$ cat src/rtl/alu_funct_pkg.sv
// alu_funct_pkg
//   Shared definitions for the ALU operation sequencer: funct codes,
//   state encodings for the response and multiply FSMs, the default
//   multiplier latency and small funct classification helpers.
package alu_funct_pkg;

    localparam int MUL_CYCLES_DEF = 32;

    localparam logic [5:0] F_SLL   = 6'd0;
    localparam logic [5:0] F_MFHI  = 6'd16;
    localparam logic [5:0] F_MFLO  = 6'd18;
    localparam logic [5:0] F_MULTU = 6'd25;
    localparam logic [5:0] F_ADD   = 6'd32;
    localparam logic [5:0] F_SUB   = 6'd34;
    localparam logic [5:0] F_AND   = 6'd36;
    localparam logic [5:0] F_OR    = 6'd37;
    localparam logic [5:0] F_SLT   = 6'd42;

    typedef enum logic {
        RSP_IDLE = 1'b0,
        RSP_RESP = 1'b1
    } rsp_state_t;

    typedef enum logic [1:0] {
        M_IDLE = 2'd0,
        M_RUN  = 2'd1,
        M_WB   = 2'd2
    } mul_state_t;

    function automatic logic funct_is_legal(input logic [5:0] funct);
        logic legal;
        case (funct)
            F_SLL, F_MFHI, F_MFLO, F_MULTU,
            F_ADD, F_SUB, F_AND, F_OR, F_SLT: legal = 1'b1;
            default:                          legal = 1'b0;
        endcase
        return legal;
    endfunction

    // Ops that touch Hi/Lo and therefore must wait for a multiply to retire.
    function automatic logic funct_uses_hilo(input logic [5:0] funct);
        return (funct == F_MULTU) || (funct == F_MFHI) || (funct == F_MFLO);
    endfunction

endpackage

$ cat src/rtl/alu_mul_tracker.sv
// alu_mul_tracker
//   Tracks one in-flight multiply: launches the multiplier, counts its
//   latency and raises the Hi/Lo write strobe when the product is stable.
//
//   state  | meaning
//   M_IDLE | no multiply in flight, counter parked at 0
//   M_RUN  | multiplier computing, counter 0..MUL_CYCLES-1
//   M_WB   | product stable, Hi/Lo written this cycle
//
// Ports
//   clk        in   clock, rising edge
//   reset      in   asynchronous active-low reset
//   launch     in   MULTU accepted this cycle
//   mul_start  out  one-cycle multiplier launch pulse
//   mul_busy   out  multiply in flight, including the write-back cycle
//   hilo_we    out  one-cycle Hi/Lo write strobe
module alu_mul_tracker
    import alu_funct_pkg::*;
#(
    parameter int MUL_CYCLES = MUL_CYCLES_DEF
) (
    input  logic clk,
    input  logic reset,
    input  logic launch,
    output logic mul_start,
    output logic mul_busy,
    output logic hilo_we
);

    localparam int CW = (MUL_CYCLES > 2) ? $clog2(MUL_CYCLES) : 1;
    localparam logic [CW-1:0] CNT_LAST = CW'(MUL_CYCLES - 1);

    mul_state_t    state;
    logic [CW-1:0] cnt;

    always_ff @(posedge clk or negedge reset) begin
        if (!reset) begin
            state     <= M_IDLE;
            cnt       <= '0;
            mul_start <= 1'b0;
            mul_busy  <= 1'b0;
            hilo_we   <= 1'b0;
        end else begin
            mul_start <= 1'b0;
            case (state)
                M_IDLE: begin
                    if (launch) begin
                        state     <= M_RUN;
                        cnt       <= '0;
                        mul_start <= 1'b1;
                        mul_busy  <= 1'b1;
                    end
                end
                M_RUN: begin
                    if (cnt == CNT_LAST) begin
                        state   <= M_WB;
                        cnt     <= '0;
                        hilo_we <= 1'b1;
                    end else begin
                        cnt <= cnt + CW'(1);
                    end
                end
                M_WB: begin
                    state    <= M_IDLE;
                    mul_busy <= 1'b0;
                    hilo_we  <= 1'b0;
                end
                default: begin
                    state    <= M_IDLE;
                    cnt      <= '0;
                    mul_busy <= 1'b0;
                    hilo_we  <= 1'b0;
                end
            endcase
        end
    end

endmodule

$ cat src/rtl/alu_op_sequencer.sv
// alu_op_sequencer
//   Accepts ALU operations from a requester, presents single-cycle results
//   through a valid/ready response port and sequences multi-cycle MULTU
//   against Hi/Lo readers.
//
//   state    | meaning
//   RSP_IDLE | no result presented (rsp_valid=0)
//   RSP_RESP | result presented, held until rsp_ready
//
// Ports
//   clk          in   clock, rising edge
//   reset        in   asynchronous active-low reset
//   req_valid    in   requester presents an operation
//   req_funct    in   funct code of the presented operation
//   req_ready    out  operation accepted when req_valid & req_ready
//   op_sel       out  funct driven to ALU, shifter and output mux
//   mul_start    out  one-cycle multiplier launch pulse
//   hilo_we      out  one-cycle Hi/Lo write strobe
//   mul_busy     out  multiply in flight
//   rsp_valid    out  datapath result valid
//   rsp_ready    in   consumer takes the result
//   rsp_illegal  out  result is for an unrecognised funct
module alu_op_sequencer
    import alu_funct_pkg::*;
#(
    parameter int MUL_CYCLES = MUL_CYCLES_DEF
) (
    input  logic       clk,
    input  logic       reset,
    input  logic       req_valid,
    input  logic [5:0] req_funct,
    output logic       req_ready,
    output logic [5:0] op_sel,
    output logic       mul_start,
    output logic       hilo_we,
    output logic       mul_busy,
    output logic       rsp_valid,
    input  logic       rsp_ready,
    output logic       rsp_illegal
);

    rsp_state_t rsp_state;
    logic       hazard;
    logic       accept;
    logic       accept_mul;
    logic       accept_rsp;
    logic       legal;

    // Hi/Lo users wait out a running multiply so MFHI/MFLO see fresh data.
    assign hazard     = mul_busy && funct_uses_hilo(req_funct);
    assign req_ready  = reset && (!rsp_valid || rsp_ready) && !hazard;
    assign accept     = req_valid && req_ready;
    assign accept_mul = accept && (req_funct == F_MULTU);
    assign accept_rsp = accept && (req_funct != F_MULTU);
    assign legal      = funct_is_legal(req_funct);

    always_ff @(posedge clk or negedge reset) begin
        if (!reset) begin
            rsp_state   <= RSP_IDLE;
            rsp_valid   <= 1'b0;
            rsp_illegal <= 1'b0;
            op_sel      <= '0;
        end else begin
            case (rsp_state)
                RSP_IDLE: begin
                    if (accept_rsp) begin
                        rsp_state   <= RSP_RESP;
                        rsp_valid   <= 1'b1;
                        op_sel      <= legal ? req_funct : 6'd0;
                        rsp_illegal <= !legal;
                    end
                end
                RSP_RESP: begin
                    // Acceptance here implies rsp_ready, so a new op replaces
                    // the old one in the same cycle with no bubble.
                    if (rsp_ready) begin
                        if (accept_rsp) begin
                            rsp_state   <= RSP_RESP;
                            rsp_valid   <= 1'b1;
                            op_sel      <= legal ? req_funct : 6'd0;
                            rsp_illegal <= !legal;
                        end else begin
                            rsp_state <= RSP_IDLE;
                            rsp_valid <= 1'b0;
                        end
                    end
                end
                default: begin
                    rsp_state <= RSP_IDLE;
                    rsp_valid <= 1'b0;
                end
            endcase
        end
    end

    alu_mul_tracker #(
        .MUL_CYCLES (MUL_CYCLES)
    ) u_mul_tracker (
        .clk       (clk),
        .reset     (reset),
        .launch    (accept_mul),
        .mul_start (mul_start),
        .mul_busy  (mul_busy),
        .hilo_we   (hilo_we)
    );

endmodule

$ cat config.mk
export PLATFORM = asap7
export DESIGN_NAME = alu_op_sequencer
export DESIGN_NICKNAME = d
export VERILOG_FILES = /design/src/rtl/alu_funct_pkg.sv /design/src/rtl/alu_mul_tracker.sv /design/src/rtl/alu_op_sequencer.sv
export SDC_FILE = /design/constraint.sdc
export NUM_CORES = 1
export LEC_CHECK = 0
export BUFFER_PORTS_ARGS = -buffer_cell BUFx2_ASAP7_75t_R
export CAP_MARGIN = 20
export CORE_MARGIN = 1
export CORE_UTILIZATION = 54
export CORNER = BC
export CTS_CLUSTER_DIAMETER = 15
export DETAILED_ROUTE_END_ITERATION = 16
export GPL_ROUTABILITY_DRIVEN = 0
export MAX_ROUTING_LAYER = M5
export PLACE_DENSITY = 0.8
export SETUP_SLACK_MARGIN = 5.0
export SYNTH_ARGS = -nofsm -noshare
export SYNTH_HDL_FRONTEND = slang
export SYNTH_SLANG_ARGS = --single-unit
$ cat constraint.sdc
# times in ps, capacitances in fF
create_clock -name clk -period 237 [get_ports clk]
set_input_delay 47.4 -clock clk [delete_from_list [all_inputs] [get_ports clk]]
set_output_delay 47.4 -clock clk [all_outputs]
set_load 10 [all_outputs]
# Word level (Yosys, flattened, before mapping)
# Index checks and enable logic that the tools add are counted.
[classes]
addsub = 1
n_eq_ne = 16
muxes = 26
bitwise = 4
n_reduce_logical = 20
[op_table]
columns = ["cell", "count"]
rows = [
  ["equality test 6 bit (second input constant)", 5],
  ["equality test 6 x 5 -> 1 bit (second input constant)", 3],
  ["2-to-1 mux 6 bit", 3],
  ["one-hot mux 5 bit (3 select lines)", 1],
  ["one-hot mux 6 bit (2 select lines)", 1],
  ["2-to-1 mux 1 bit", 11],
  ["2-to-1 mux 5 bit", 2],
  ["one-hot mux 1 bit (2 select lines)", 5],
  ["AND reduction 2 bit", 5],
  ["OR reduction 9 bit", 1],
  ["logical AND 1 bit", 6],
  ["zero test 6 bit", 1],
  ["inequality test 2 bit (second input constant)", 3],
  ["inequality test 6 x 5 -> 1 bit (second input constant)", 1],
  ["adder 5 x 1 -> 5 bit (second input constant)", 1],
  ["equality test 5 bit (second input constant)", 1],
  ["2-to-1 mux 2 bit", 2],
  ["inverter 1 bit", 4],
  ["one-hot mux 2 bit (2 select lines)", 1],
  ["zero test 1 bit", 3],
  ["logical OR 1 bit", 3],
  ["equality test 2 x 1 -> 1 bit (second input constant)", 1],
  ["equality test 2 bit (second input constant)", 1],
  ["zero test 2 bit", 1],
  ["inequality test 2 x 1 -> 1 bit (second input constant)", 1],
]
[totals]
reg_bits = 19
in_bits = 10
output_inout_bits = 12

# Longest topological paths before layout
# Gate-level depths: netlist of run 1.
[logic_depth]
word_depth = 11
depth_mapped = 6

# Hierarchy
# From an unflattened synthesis of run 1, not the netlist that was laid out.
[hier_totals]
cells_unflattened = 124
hier_area_um2 = 17.890
[modules_own_cells]
columns = ["module", "instances", "cells_per_inst", "area_per_inst_um2"]
rows = [
  ["alu_op_sequencer", 1, 82, 11.431],
  ["alu_mul_tracker", 1, 42, 6.459],
]

# Least setup slack after synthesis of run 1
# Ideal clock, no wire load.
[synth_path]
path_type = "input port to output port"
startpoint = "in req_funct[4]"
endpoint = "out req_ready"
arrival_time_ps = 173.3
required_ps = 189.6
setup_slack_ps = 16.3
cell_stages = 6
n_path_buf = 1
cell_sequence = "INVx1 -> OR4x1 -> OR2x2 -> BUFx6f -> AO21x1 -> OA211x2"
[synth_between]
elab_chain_len = 6
elab_cells_between_ends = 8
cone_classes = "3 x eq/ne; 5 x reduce/logical"
[synth_rtl]
columns = ["element", "line", "text"]
rows = [
  ["start, declared", "alu_op_sequencer.sv:31", "input logic [5:0] req_funct,"],
  ["equality test 6 x 5 -> 1 bit", "alu_funct_pkg.sv:42", "return (funct == F_MULTU) || (funct == F_MFHI) || (funct == F_MFLO);"],
  ["logical OR 1 bit", "alu_funct_pkg.sv:42", ""],
  ["logical OR 1 bit *", "alu_funct_pkg.sv:42", ""],
  ["logical AND 1 bit *", "alu_op_sequencer.sv:50", "assign hazard = mul_busy && funct_uses_hilo(req_funct);"],
  ["zero test 1 bit *", "alu_op_sequencer.sv:51", "assign req_ready = reset && (!rsp_valid || rsp_ready) && !hazard;"],
  ["logical AND 1 bit *", "alu_op_sequencer.sv:51", ""],
  ["end, declared", "alu_op_sequencer.sv:32", "output logic req_ready,"],
]
# Mark *: on every way between the ends. The rest lies on a longest branch, timed or not.

# Worst setup path in the final report of run 1
# Ends and elaborated chain as after synthesis.

==> results of run 1 <==
-- worst paths after layout --
| kind | from | to | slack, ps | depth (start not counted) |
|---|---|---|---|---|
| min in group clk | rsp_ready | rsp_state | 29 | 3 |
| max in group asynchronous | reset | u_mul_tracker.cnt[1] | 201 | 2 |
| worst max register to register | rsp_valid | op_sel[1] | 61 | 5 |
| worst max-delay path | req_funct[4] | req_ready | 9 | 7 |
| worst min register to register | op_sel[5] | op_sel[5] | 41 | 1 |
| worst min-delay path | reset | op_sel[4] | 23 | 2 |
-- cells in the mapped netlist (all sizes together) --
cell       instances
AOI21              2
AOI211             1
AND4               3
NOR2               2
XOR2               1
AO32               6
AND3               6
OR5                3
DFFASRHQN         19
BUF                1
NAND2              5
TIEHI              1
OA211              2
OAI21              1
OA21               3
AND2               2
OR4                2
OR2                2
AO22               1
AO21              11
INV               27
OR3                3
-- logic make-up after synthesis --
| logic type | Yosys count | share of synthesized area, % |
|---|---|---|
| xor+xnor | 1 | 1.12 |
| flops | 19 | 50.2 |
| other cells | 1 | 0.305 |
| simple gates | 28 | 18.9 |
| compound gates | 27 | 20.1 |
| buf+inv | 28 | 9.35 |
-- registers in the layout, indices dropped and copies added (netlist names) --
register and cells:
op_sel 6, u_mul_tracker.state 2, rsp_valid 1, rsp_state 1, rsp_illegal 1, u_mul_tracker.hilo_we 1, u_mul_tracker.mul_busy 1, u_mul_tracker.mul_start 1
u_mul_tracker.cnt 5
-- cell type report --
class,instances,share of cell area [%]
tie,19,4.56
inverter,27,6.57
sequential,19,39.6
tap,36,5.76
clock buffer,3,1.20
multi-input combinational,56,31.6
timing repair buffer,24,10.2
clock inverter,1,0.480
-- layer usage --
metal  share of wire (%)  GRT usage [%]  vias to the layer above
M7                     0              -                        -
M4                   9.1           2.32                       20
M6                     0              -                        0
M3                    49           13.0                       71
M5                   7.1           3.55                        0
M2                    34           13.1                      570
M1                     -              -                      424
-- power breakdown --
| part | switching (mW) | leakage [nW] | internal, mW |
|---|---|---|---|
| registers | 0.0177 | 2.03 | 0.118 |
| logic | 0.0850 | 6.06 | 0.0544 |
| clock network | 0.0419 | 0.196 | 0.0201 |
| total | 0.145 | 8.29 | 0.193 |
-- stage by stage --
step	hold WS (ps)	instances	setup slack [ps]	util [%]
finish	23.2	185	9.16	73.8
global route	22.3	185	5.98	73.8
CTS	23.0	185	6.76	73.6
detailed placement	40.0	181	2.80	72.3
global placement	39.3	181	4.82	72.3
floorplan	30.5	122	16.3	-
-- worst max-delay path, cell delays in order --
cell	delay [ps]
BUFx2	14
INVx1	10
OR4x1	27
OR2x2	19
AO21x1	16
OA211x2	28
BUFx6f	17
-- repair_timing --
action,in CTS,in global routing
setup endpoints to repair,1,1
gates cloned,0,0
gates resized for setup,1,2
==> metrics.md, run 1 <==
| Metric | Value |
|---|---|
| Outcome | `finished, final reports clean` |
| Routed len/inst | `1.37 um` |
| Fin. max-slew vios | `0` |
| WL M3 | `125 um` |
| Crit Path Class | `input pin to primary output` |
| CTS buffer count | `3` |
| Postcts setup bufs | `0` |
| Total negative slack | `0 ps` |
| I/O Buffers | `21` |
| Final Setup Violations | `0` |
| Drt pass-1 iters | `2` |
| #FFs+latches synth | `19` |
| Synthesized netlist cell count | `about 100` |
| Lkg Pwr | `between 8 and 9 nW` |
| H-tree depth | `1` |
| Die height | `between 7 and 8 um` |
| Vias in the first global route | `1015` |
| Cell Rows | `18` |
| Flip-flop and latch area | `7.20 um2` |
| FILL cells | `approximately 120` |
| Wl on M2 | `87 um` |
| First-pass GRT wire length | `approximately 420 um` |
| Post-DP HPWL | `~200 um` |
| Worst-path maximum fanout | `4` |
| Area Growth Syn to Fin | `26.9%` |
| Yosys top cell area share | `50.2%` |
| Tightest Pin Transition | `43.0 ps` |
| Cell variety after synth | `25` |
| Vias | `between 1000 and 1500` |
| Finished layout cell area | `18.2 um2` |
| Yosys warning count | `1` |
| Max clock buf depth | `2` |
| Area of the multi-input gates | `5.76 um2` |
| Global route overflow | `0` |
| Synth Cell Area | `14.3 um2` |
| Fin crit period | `228 ps` |
| Antenna cells | `0` |
| Area contributors post-synth | `DFFASRHQNx1 50%, INVx1 7.9%, AO21x1 6.7%` |
| Layout cell share with drive strength beyond 1 | `30.2%` |
| WL M4 | `23 um` |
| Critical path data arrival time | `180 ps` |
| Die X | `7.15 um` |
| Peak supply drop | `7.97 mV` |
| Final-stage net count | `160` |
| Critical Path Source Type | `input pin` |
| DR iter-0 viols | `21` |
| Final WL | `253 um` |
| Commonest non-fill, non-tap cell in the layout | `INVx1` |
| Number of buffers inserted by hold repair at cts | `0` |
| Clock latency on the worst-skew pair | `35 ps` |
| CTS tree | `done` |
| Final worst-path cycle share | `96.1%` |
| I/O pin count | `22` |
| Placed cell area | `17.8 um2` |
| Tightest Hold Check Type | `input pin to asynchronous set/reset pin` |
| CP Capture Type | `primary output` |
| Initial cell density of the core | `58.2%` |
| Rel. slew slack | `86.6%` |
| Final Power | `337 uW` |
| Final hold vios | `0` |
| Total GRT Usage | `8.48%` |
| Antenna-violating nets left | `0` |
| Core area | `about 25 um2` |
| Synth Area per Inst | `0.138 um2` |
| Biggest area consumer among synthesized cells | `DFFASRHQNx1` |
| Worst EP required | `approximately 190 ps` |
| Largest net degree at the start of global routing | `21` |
| Remaining DRCs | `0` |
| Max-cap violations | `0` |
| Clk_skew | `about 2.3 ps` |
| Clock transition at path regs | `27 ps` |
| Die area | `51.2 um2` |
| Commonest cells after routing, fill and taps aside | `26 x INVx1, 23 x BUFx2, 19 x DFFASRHQNx1, 19 x TIEHIx1, 11 x AO21x1` |
| Sequential-to-total area share from yosys stat | `50.2%` |
| CTS sink count | `19` |
| Fmax achieved | `around 4400 MHz` |
| Vias per cell | `5.86` |
| RSZ-0062 raised after global routing | `no` |
| Power Density | `approximately 19000 nW/um2` |
| Cell at the root of the clock tree | `BUFx2` |
No activity file was read; power rests on OpenSTA's default activity.
==> inputs of run 2 (changes only) <==
PLACE_DENSITY = 0.79   (was 0.8)
==> run 2 against run 1 <==
Net effect: combinational power hardly changed; wire length grew 5.5%; die area unchanged; core utilization rose by 1.5 points.
==> metrics.md, run 2 (synthesized netlist as in run 1, its figures left out) <==
| Metric | Value |
|---|---|
| DR iter-0 viols | `41 (+95%)` |
| Final hold vios | `0 (unchanged)` |
| Top layer in use | `M5` |
| Area Growth Syn to Fin | `29.6%` |
| Die height | `7.15 um (unchanged)` |
| I/O Buffers | `21 (unchanged)` |
| Tightest Pin Transition | `40.0 ps (-2.99 ps)` |
| Final-stage net count | `163 (+1.9%)` |
| Die area | `51.2 um2 (unchanged)` |
| Crit Path Class | `input pin to primary output` |
| First-pass GRT wire length | `454 um (+8.6%)` |
| Initial cell density of the core | `58.2% (unchanged)` |
| Largest register by flop count | `op_sel` |
| Die X | `7.15 um (unchanged)` |
| Global route overflow | `0 (unchanged)` |
| Number of buffers inserted by hold repair at cts | `0 (unchanged)` |
| CTS buffer count | `3 (unchanged)` |
| CTS tree | `done` |
| Fin. max-slew vios | `0 (unchanged)` |
| Worst-path maximum fanout | `3 (-1)` |
| Final worst-path cycle share | `96.7% (+0.53 points)` |
| Routed len/inst | `1.42 um (+3.8%)` |
| Power Density | `19300 nW/um2 (+4.2%)` |
| Fmax achieved | `4360 MHz (-0.55%)` |
| Final Setup Violations | `0 (unchanged)` |
| Commonest cells after routing, fill and taps aside | `26 x INVx1, 23 x BUFx2, 19 x DFFASRHQNx1, 19 x TIEHIx1, 11 x AO21x1` |
| RSZ-0062 raised after global routing | `no` |
| Final WL | `267 um (+5.5%)` |
| Antenna-violating nets left | `0 (unchanged)` |
| Critical path data arrival time | `182 ps (about the same)` |
| Wl on M2 | `94 um (+8.0%)` |
| Core area | `24.7 um2 (unchanged)` |
| Max clock buf depth | `2 (unchanged)` |
| R2R Path Start | `rsp_valid` |
| CTS sink count | `19 (unchanged)` |
| Clock latency on the worst-skew pair | `34 ps (about the same)` |
| Total negative slack | `0 ps (unchanged)` |
| I/O pin count | `22 (unchanged)` |
| Layout cell share with drive strength beyond 1 | `31.6% (+1.4 points)` |
| WL M4 | `24 um (+4.3%)` |
| WL M3 | `139 um (+11%)` |
| Fin crit period | `229 ps (+1.26 ps)` |
| Peak supply drop | `9.53 mV (+20%)` |
| Worst EP required | `190 ps (about the same)` |
| Commonest non-fill, non-tap cell in the layout | `INVx1` |
| Max FFs per register | `6 (unchanged)` |
| Total GRT Usage | `8.93% (+0.45 points)` |
| Vias | `1101 (+1.5%)` |
| Crit path from | `req_funct[4]` |
| CP Capture Type | `primary output` |
| Worst hold slack | `7.19 ps (-16.0 ps)` |
| Final Power | `359 uW (+6.4%)` |
| Clock transition at path regs | `25 ps (-2 ps)` |
| Clk_skew | `3.38 ps (+1.10 ps)` |
| Antenna cells | `0 (unchanged)` |
| Vias in the first global route | `1092 (+7.6%)` |
| Largest net degree at the start of global routing | `13 (-38%)` |
| Outcome | `finished, final reports clean` |
| Post-DP HPWL | `217 um (+8.1%)` |
| Largest regs | `op_sel x6, u_mul_tracker.cnt x5, u_mul_tracker.state x2` |
| Tightest Hold Check Type | `input pin to asynchronous set/reset pin` |
| Remaining DRCs | `0 (unchanged)` |
| Max-cap violations | `0 (unchanged)` |
| H-tree depth | `1 (unchanged)` |
| Cell Rows | `18 (unchanged)` |
| Rel. slew slack | `87.5% (+0.94 points)` |
| Vias per cell | `5.86 (-0.14%)` |
| Critical Path Source Type | `input pin` |
| Cell at the root of the clock tree | `BUFx2` |
| Lkg Pwr | `8.61 nW (+3.8%)` |
| Drt pass-1 iters | `3 (+1)` |
run 2: final cells by class:
cell class / instances / area (um2)
Clock buffer: 4 / 0.452
Fill cell: 141 / 6.08
Inverter: 27 / 1.20
Multi-Input combinational cell: 56 / 5.76
Sequential cell: 19 / 7.20
Tap cell: 36 / 1.05
Tie cell: 19 / 0.831
Timing Repair Buffer: 27 / 2.10
run 2: worst paths after layout:
| path | end | slack, ps | depth (start not counted) |
|---|---|---|---|
| max in group asynchronous | op_sel[0] | 189 | 2 |
| setup reg to reg | op_sel[1] | 59 | 5 |
| hold reg to reg | op_sel[5] | 41 | 1 |
| hold / removal | u_mul_tracker.mul_start | 7 | 1 |
| setup / recovery | req_ready | 8 | 7 |
| min in group clk | rsp_valid | 31 | 3 |
run 2: repair_timing:
item / 4_1_cts / 5_1_grt
setup endpoints to repair: 1 / 1
pin swaps: 0 / 1
setup buffers: 0 / 1
gates resized for setup: 2 / 0
run 2: power by group:
group | switching (mW) | internal (mW) | total (mW) | leakage (nW)
Clock | 0.0375 | 0.0456 | 0.0831 | 0.359
Sequential | 0.0178 | 0.118 | 0.136 | 2.03
Combinational | 0.0848 | 0.0550 | 0.140 | 6.21
Total | 0.140 | 0.219 | 0.359 | 8.61
run 2: layer usage:
layer  vias to the layer above  global-route usage (%)
M7                           -                       -
M6                           0                       -
M5                           0                    2.20
M4                          16                    1.90
M3                          74                    14.7
M2                         581                    14.5
M1                         430                       -
run 2: worst max-delay path, cell delays in order:
cell	delay [ps]
BUFx2	11
INVx1	9
OR4x1	29
OR2x2	19
AO21x1	17
OA211x2	28
BUFx4f	19
run 2: stage by stage:
step           utilization, %  instance area (um2)  setup slack, ps  cells
2_1_floorplan               -                 15.1             16.3    122
3_3_place_gp             73.0                 18.0             2.29    183
3_5_place_dp             73.0                 18.0            0.814    183
4_1_cts                  75.0                 18.5             5.74    187
5_1_grt                  75.4                 18.6             6.01    188
6_report                 75.4                 18.6             7.90    188
==> inputs of run 3 (changes only) <==
ABC_AREA = 1   (was unset)
CORE_UTILIZATION = 57   (was 54)
PLACE_DENSITY = 0.81   (was 0.79)
==> run 3 against run 2 <==
Net effect: sequential share of layout area is 7.9 points lower; wire length increased by 12%; via count up 13%; highest routed layer unchanged; critical path type is now flop to primary output.
==> metrics.md, run 3 <==
| Metric | Value |
|---|---|
| Antenna cells | `0 (unchanged)` |
| Worst path buffer plus inverter count | `2 (-1)` |
| I/O Buffers | `21 (unchanged)` |
| Top layer in use | `M5` |
| Worst-path cell chain | `OA21x2 -> INVx1 -> AOI21x1 -> BUFx2` |
| Drt pass-1 iters | `3 (unchanged)` |
| RSZ-0062 raised after global routing | `no` |
| Die area | `61.4 um2 (+20%)` |
| Crit path largest cell delay | `48 ps (+19 ps)` |
| I/O pin count | `22 (unchanged)` |
| Antenna-violating nets left | `0 (unchanged)` |
| Remaining DRCs | `0 (unchanged)` |
| H-tree depth | `1 (unchanged)` |
| Fmax achieved | `4550 MHz (+4.3%)` |
| Clock transition at path regs | `24 ps (about the same)` |
| WL M3 | `150 um (+7.9%)` |
| Clock share of power | `15.8% (-7.3 points)` |
| PostCTS Resize Cnt | `0 (-2)` |
| Worst-path maximum fanout | `3 (unchanged)` |
| #FFs+latches synth | `19 (unchanged)` |
| CTS sink count | `19 (unchanged)` |
| Critical-path top delay cell | `DFFASRHQNx1` |
| Die X | `7.84 um (+9.6%)` |
| Max FFs per register | `6 (unchanged)` |
| Cell Rows | `21 (+3)` |
| Sw frac | `47.4% (+8.4 points)` |
| Routed len/inst | `1.32 um (-7.3%)` |
| Commonest non-fill, non-tap cell in the layout | `INVx1` |
| Layout cell share with drive strength beyond 1 | `27.6% (-4.0 points)` |
| Total GRT Usage | `9.00% (+0.070 points)` |
| Area contributors post-synth | `DFFASRHQNx1 37%, NAND3x1 11%, OAI21x1 8.4%` |
| Fin crit period | `220 ps (-9.40 ps)` |
| Critical Path Source Type | `flop` |
| Clk_skew | `2.89 ps (-0.483 ps)` |
| Placed cell area | `23.0 um2 (+28%)` |
| Crit Path Class | `flop to primary output` |
| DR iter-0 viols | `9 (-78%)` |
| Lkg Pwr | `11.0 nW (+28%)` |
| Largest register by flop count | `op_sel` |
| Reg power frac | `36.4% (-1.5 points)` |
| Synth Cell Area | `19.4 um2 (+35%)` |
| Final Setup Violations | `0 (unchanged)` |
| CTS buffer count | `3 (unchanged)` |
| Vias in the first global route | `1286 (+18%)` |
| Cell variety after synth | `22 (-12%)` |
| Most numerous cell in the Yosys netlist | `INVx1` |
| Final hold vios | `0 (unchanged)` |
| Initial cell density of the core | `59.3% (+1.2 points)` |
| Synthesized netlist cell count | `141 (+36%)` |
| Power Density | `16100 nW/um2 (-17%)` |
| Vias per cell | `5.50 (-6.1%)` |
| CTS tree | `done` |
| Final worst-path cycle share | `92.7% (-4.0 points)` |
| Clock latency on the worst-skew pair | `34 ps (about the same)` |
| Cell at the root of the clock tree | `BUFx2` |
| Switching power total | `177 uW (+27%)` |
| Yosys warning count | `1 (unchanged)` |
| Outcome | `finished, final reports clean` |
| Total negative slack | `0 ps (unchanged)` |
| Max-cap violations | `0 (unchanged)` |
| CP Capture Type | `primary output` |
| Worst EP required | `190 ps (about the same)` |
| Max clock buf depth | `2 (unchanged)` |
| Tightest Pin Transition | `74.4 ps (+34.4 ps)` |
| Area Growth Syn to Fin | `20.0%` |
| Int Pwr | `197 uW (-9.9%)` |
| Dominant synthesized flop cell | `DFFASRHQNx1` |
| Rel. slew slack | `76.7% (-11 points)` |
| Vias | `1248 (+13%)` |
| Post-DP HPWL | `255 um (+18%)` |
| Largest net degree at the start of global routing | `20 (+7)` |
| First-pass GRT wire length | `537 um (+18%)` |
| Critical path data arrival time | `172 ps (-9 ps)` |
| Logic pwr share | `47.9% (+9.0 points)` |
| Delay-heaviest family, CP | `flip-flops` |
| Synth Area per Inst | `0.138 um2 (about the same)` |
| Finished layout cell area | `23.3 um2 (+25%)` |
| Setup slack, reg-to-reg | `66 ps (+7 ps)` |
| Largest regs | `op_sel x6, u_mul_tracker.cnt x5, u_mul_tracker.state x2` |
| Postcts setup bufs | `0 (unchanged)` |
| Global route overflow | `0 (unchanged)` |
| Fin. max-slew vios | `0 (unchanged)` |
| Peak supply drop | `7.79 mV (-18%)` |
| Yosys top cell area share | `37.1% (-13 points)` |
| Commonest cells after routing, fill and taps aside | `26 x INVx1, 25 x BUFx2, 19 x DFFASRHQNx1, 19 x TIEHIx1, 15 x NOR2x1` |
| Final-stage net count | `196 (+20%)` |
| Commonest cells in the netlist | `26 x INVx1, 19 x DFFASRHQNx1, 15 x NOR2x1` |
| Number of buffers inserted by hold repair at cts | `0 (unchanged)` |
| Core area | `32.8 um2 (+33%)` |
| Final WL | `299 um (+12%)` |
| Biggest area consumer among synthesized cells | `DFFASRHQNx1` |
| Sequential-to-total area share from yosys stat | `37.1% (-13 points)` |
| Tightest Hold Check Type | `input pin to asynchronous set/reset pin` |
| Wl on M2 | `118 um (+26%)` |
| FILL cells | `182 (+29%)` |
| WL M4 | `19 um (-21%)` |
| Post-synth ARST share | `100% (unchanged)` |
| Die height | `7.84 um (+9.6%)` |
[run 3: changes by cell type after synthesis, moves of 5 or more]
cell / change
NAND3x1: +13
NOR2x1: +13
OAI21x1: +13
NAND2x2: +8
AO21x1: -7
AO32x1: -5
AOI21x1: +5
NAND2x1: +5
[run 3: power by group through the flow]
stage	Sequential (mW)	Combinational [mW]	Clock (mW)
floorplan	0.135	0.153	0
CTS	0.136	0.180	0.0594
finish	0.136	0.179	0.0591
global route	0.138	0.187	0.0617
detailed placement	0.139	0.180	0
global placement	0.139	0.177	0
[run 3: cells by family after synthesis]
logic type	share of synthesized area [%]
AOI/OAI and AO/OA	15.7
and+or+nand+nor	38.3
buffers and inverters	8.70
DFF	37.1
other	0.225
[run 3: routing by layer]
metal  vias to the layer above  track usage, %
M5                           0            2.67
M7                           -               -
M6                           0               -
M1                         507               -
M4                          10            1.25
M2                         680            15.1
M3                          51            14.5
[run 3: through the flow]
step	hold WS (ps)	util, %	cells	setup WS (ps)	total power, mW
after floorplan	30.5	-	159	11.6	0.288
after global placement	42.3	70.3	223	21.7	0.316
after detailed placement	43.3	70.3	223	19.5	0.319
after CTS	26.6	71.2	227	16.5	0.376
after global routing	27.2	71.2	227	11.5	0.386
final	25.0	71.2	227	17.3	0.375
[run 3: cell type report]
class / instances / area [um2] / share of cell area (%)
clock buffers: 4 / 0.292 / 1.25
inverters: 31 / 1.47 / 6.32
multi-input cells: 88 / 10.5 / 45.0
flip-flops and latches: 19 / 7.20 / 30.9
well taps: 42 / 1.22 / 5.25
tie cells: 19 / 0.831 / 3.56
repair buffers: 24 / 1.79 / 7.69
[run 3: worst register-to-register path, stage delays in order (launching register included)]
cell and delay [ps]:
DFFASRHQNx1 73, NOR2x1 32, OAI21x1 17, AND3x1 25
AO21x1 14
[run 3: path summary, 6_finish.rpt]
path,from,endpoint,cells after the start
worst max-delay path,rsp_valid,req_ready,4
worst min-delay path,reset,u_mul_tracker.mul_start,2
worst max register to register,u_mul_tracker.state[0],u_mul_tracker.hilo_we,4
worst min register to register,u_mul_tracker.cnt[4],u_mul_tracker.cnt[4],1
max in group asynchronous,reset,op_sel[1],2
min in group clk,rsp_ready,rsp_valid,3
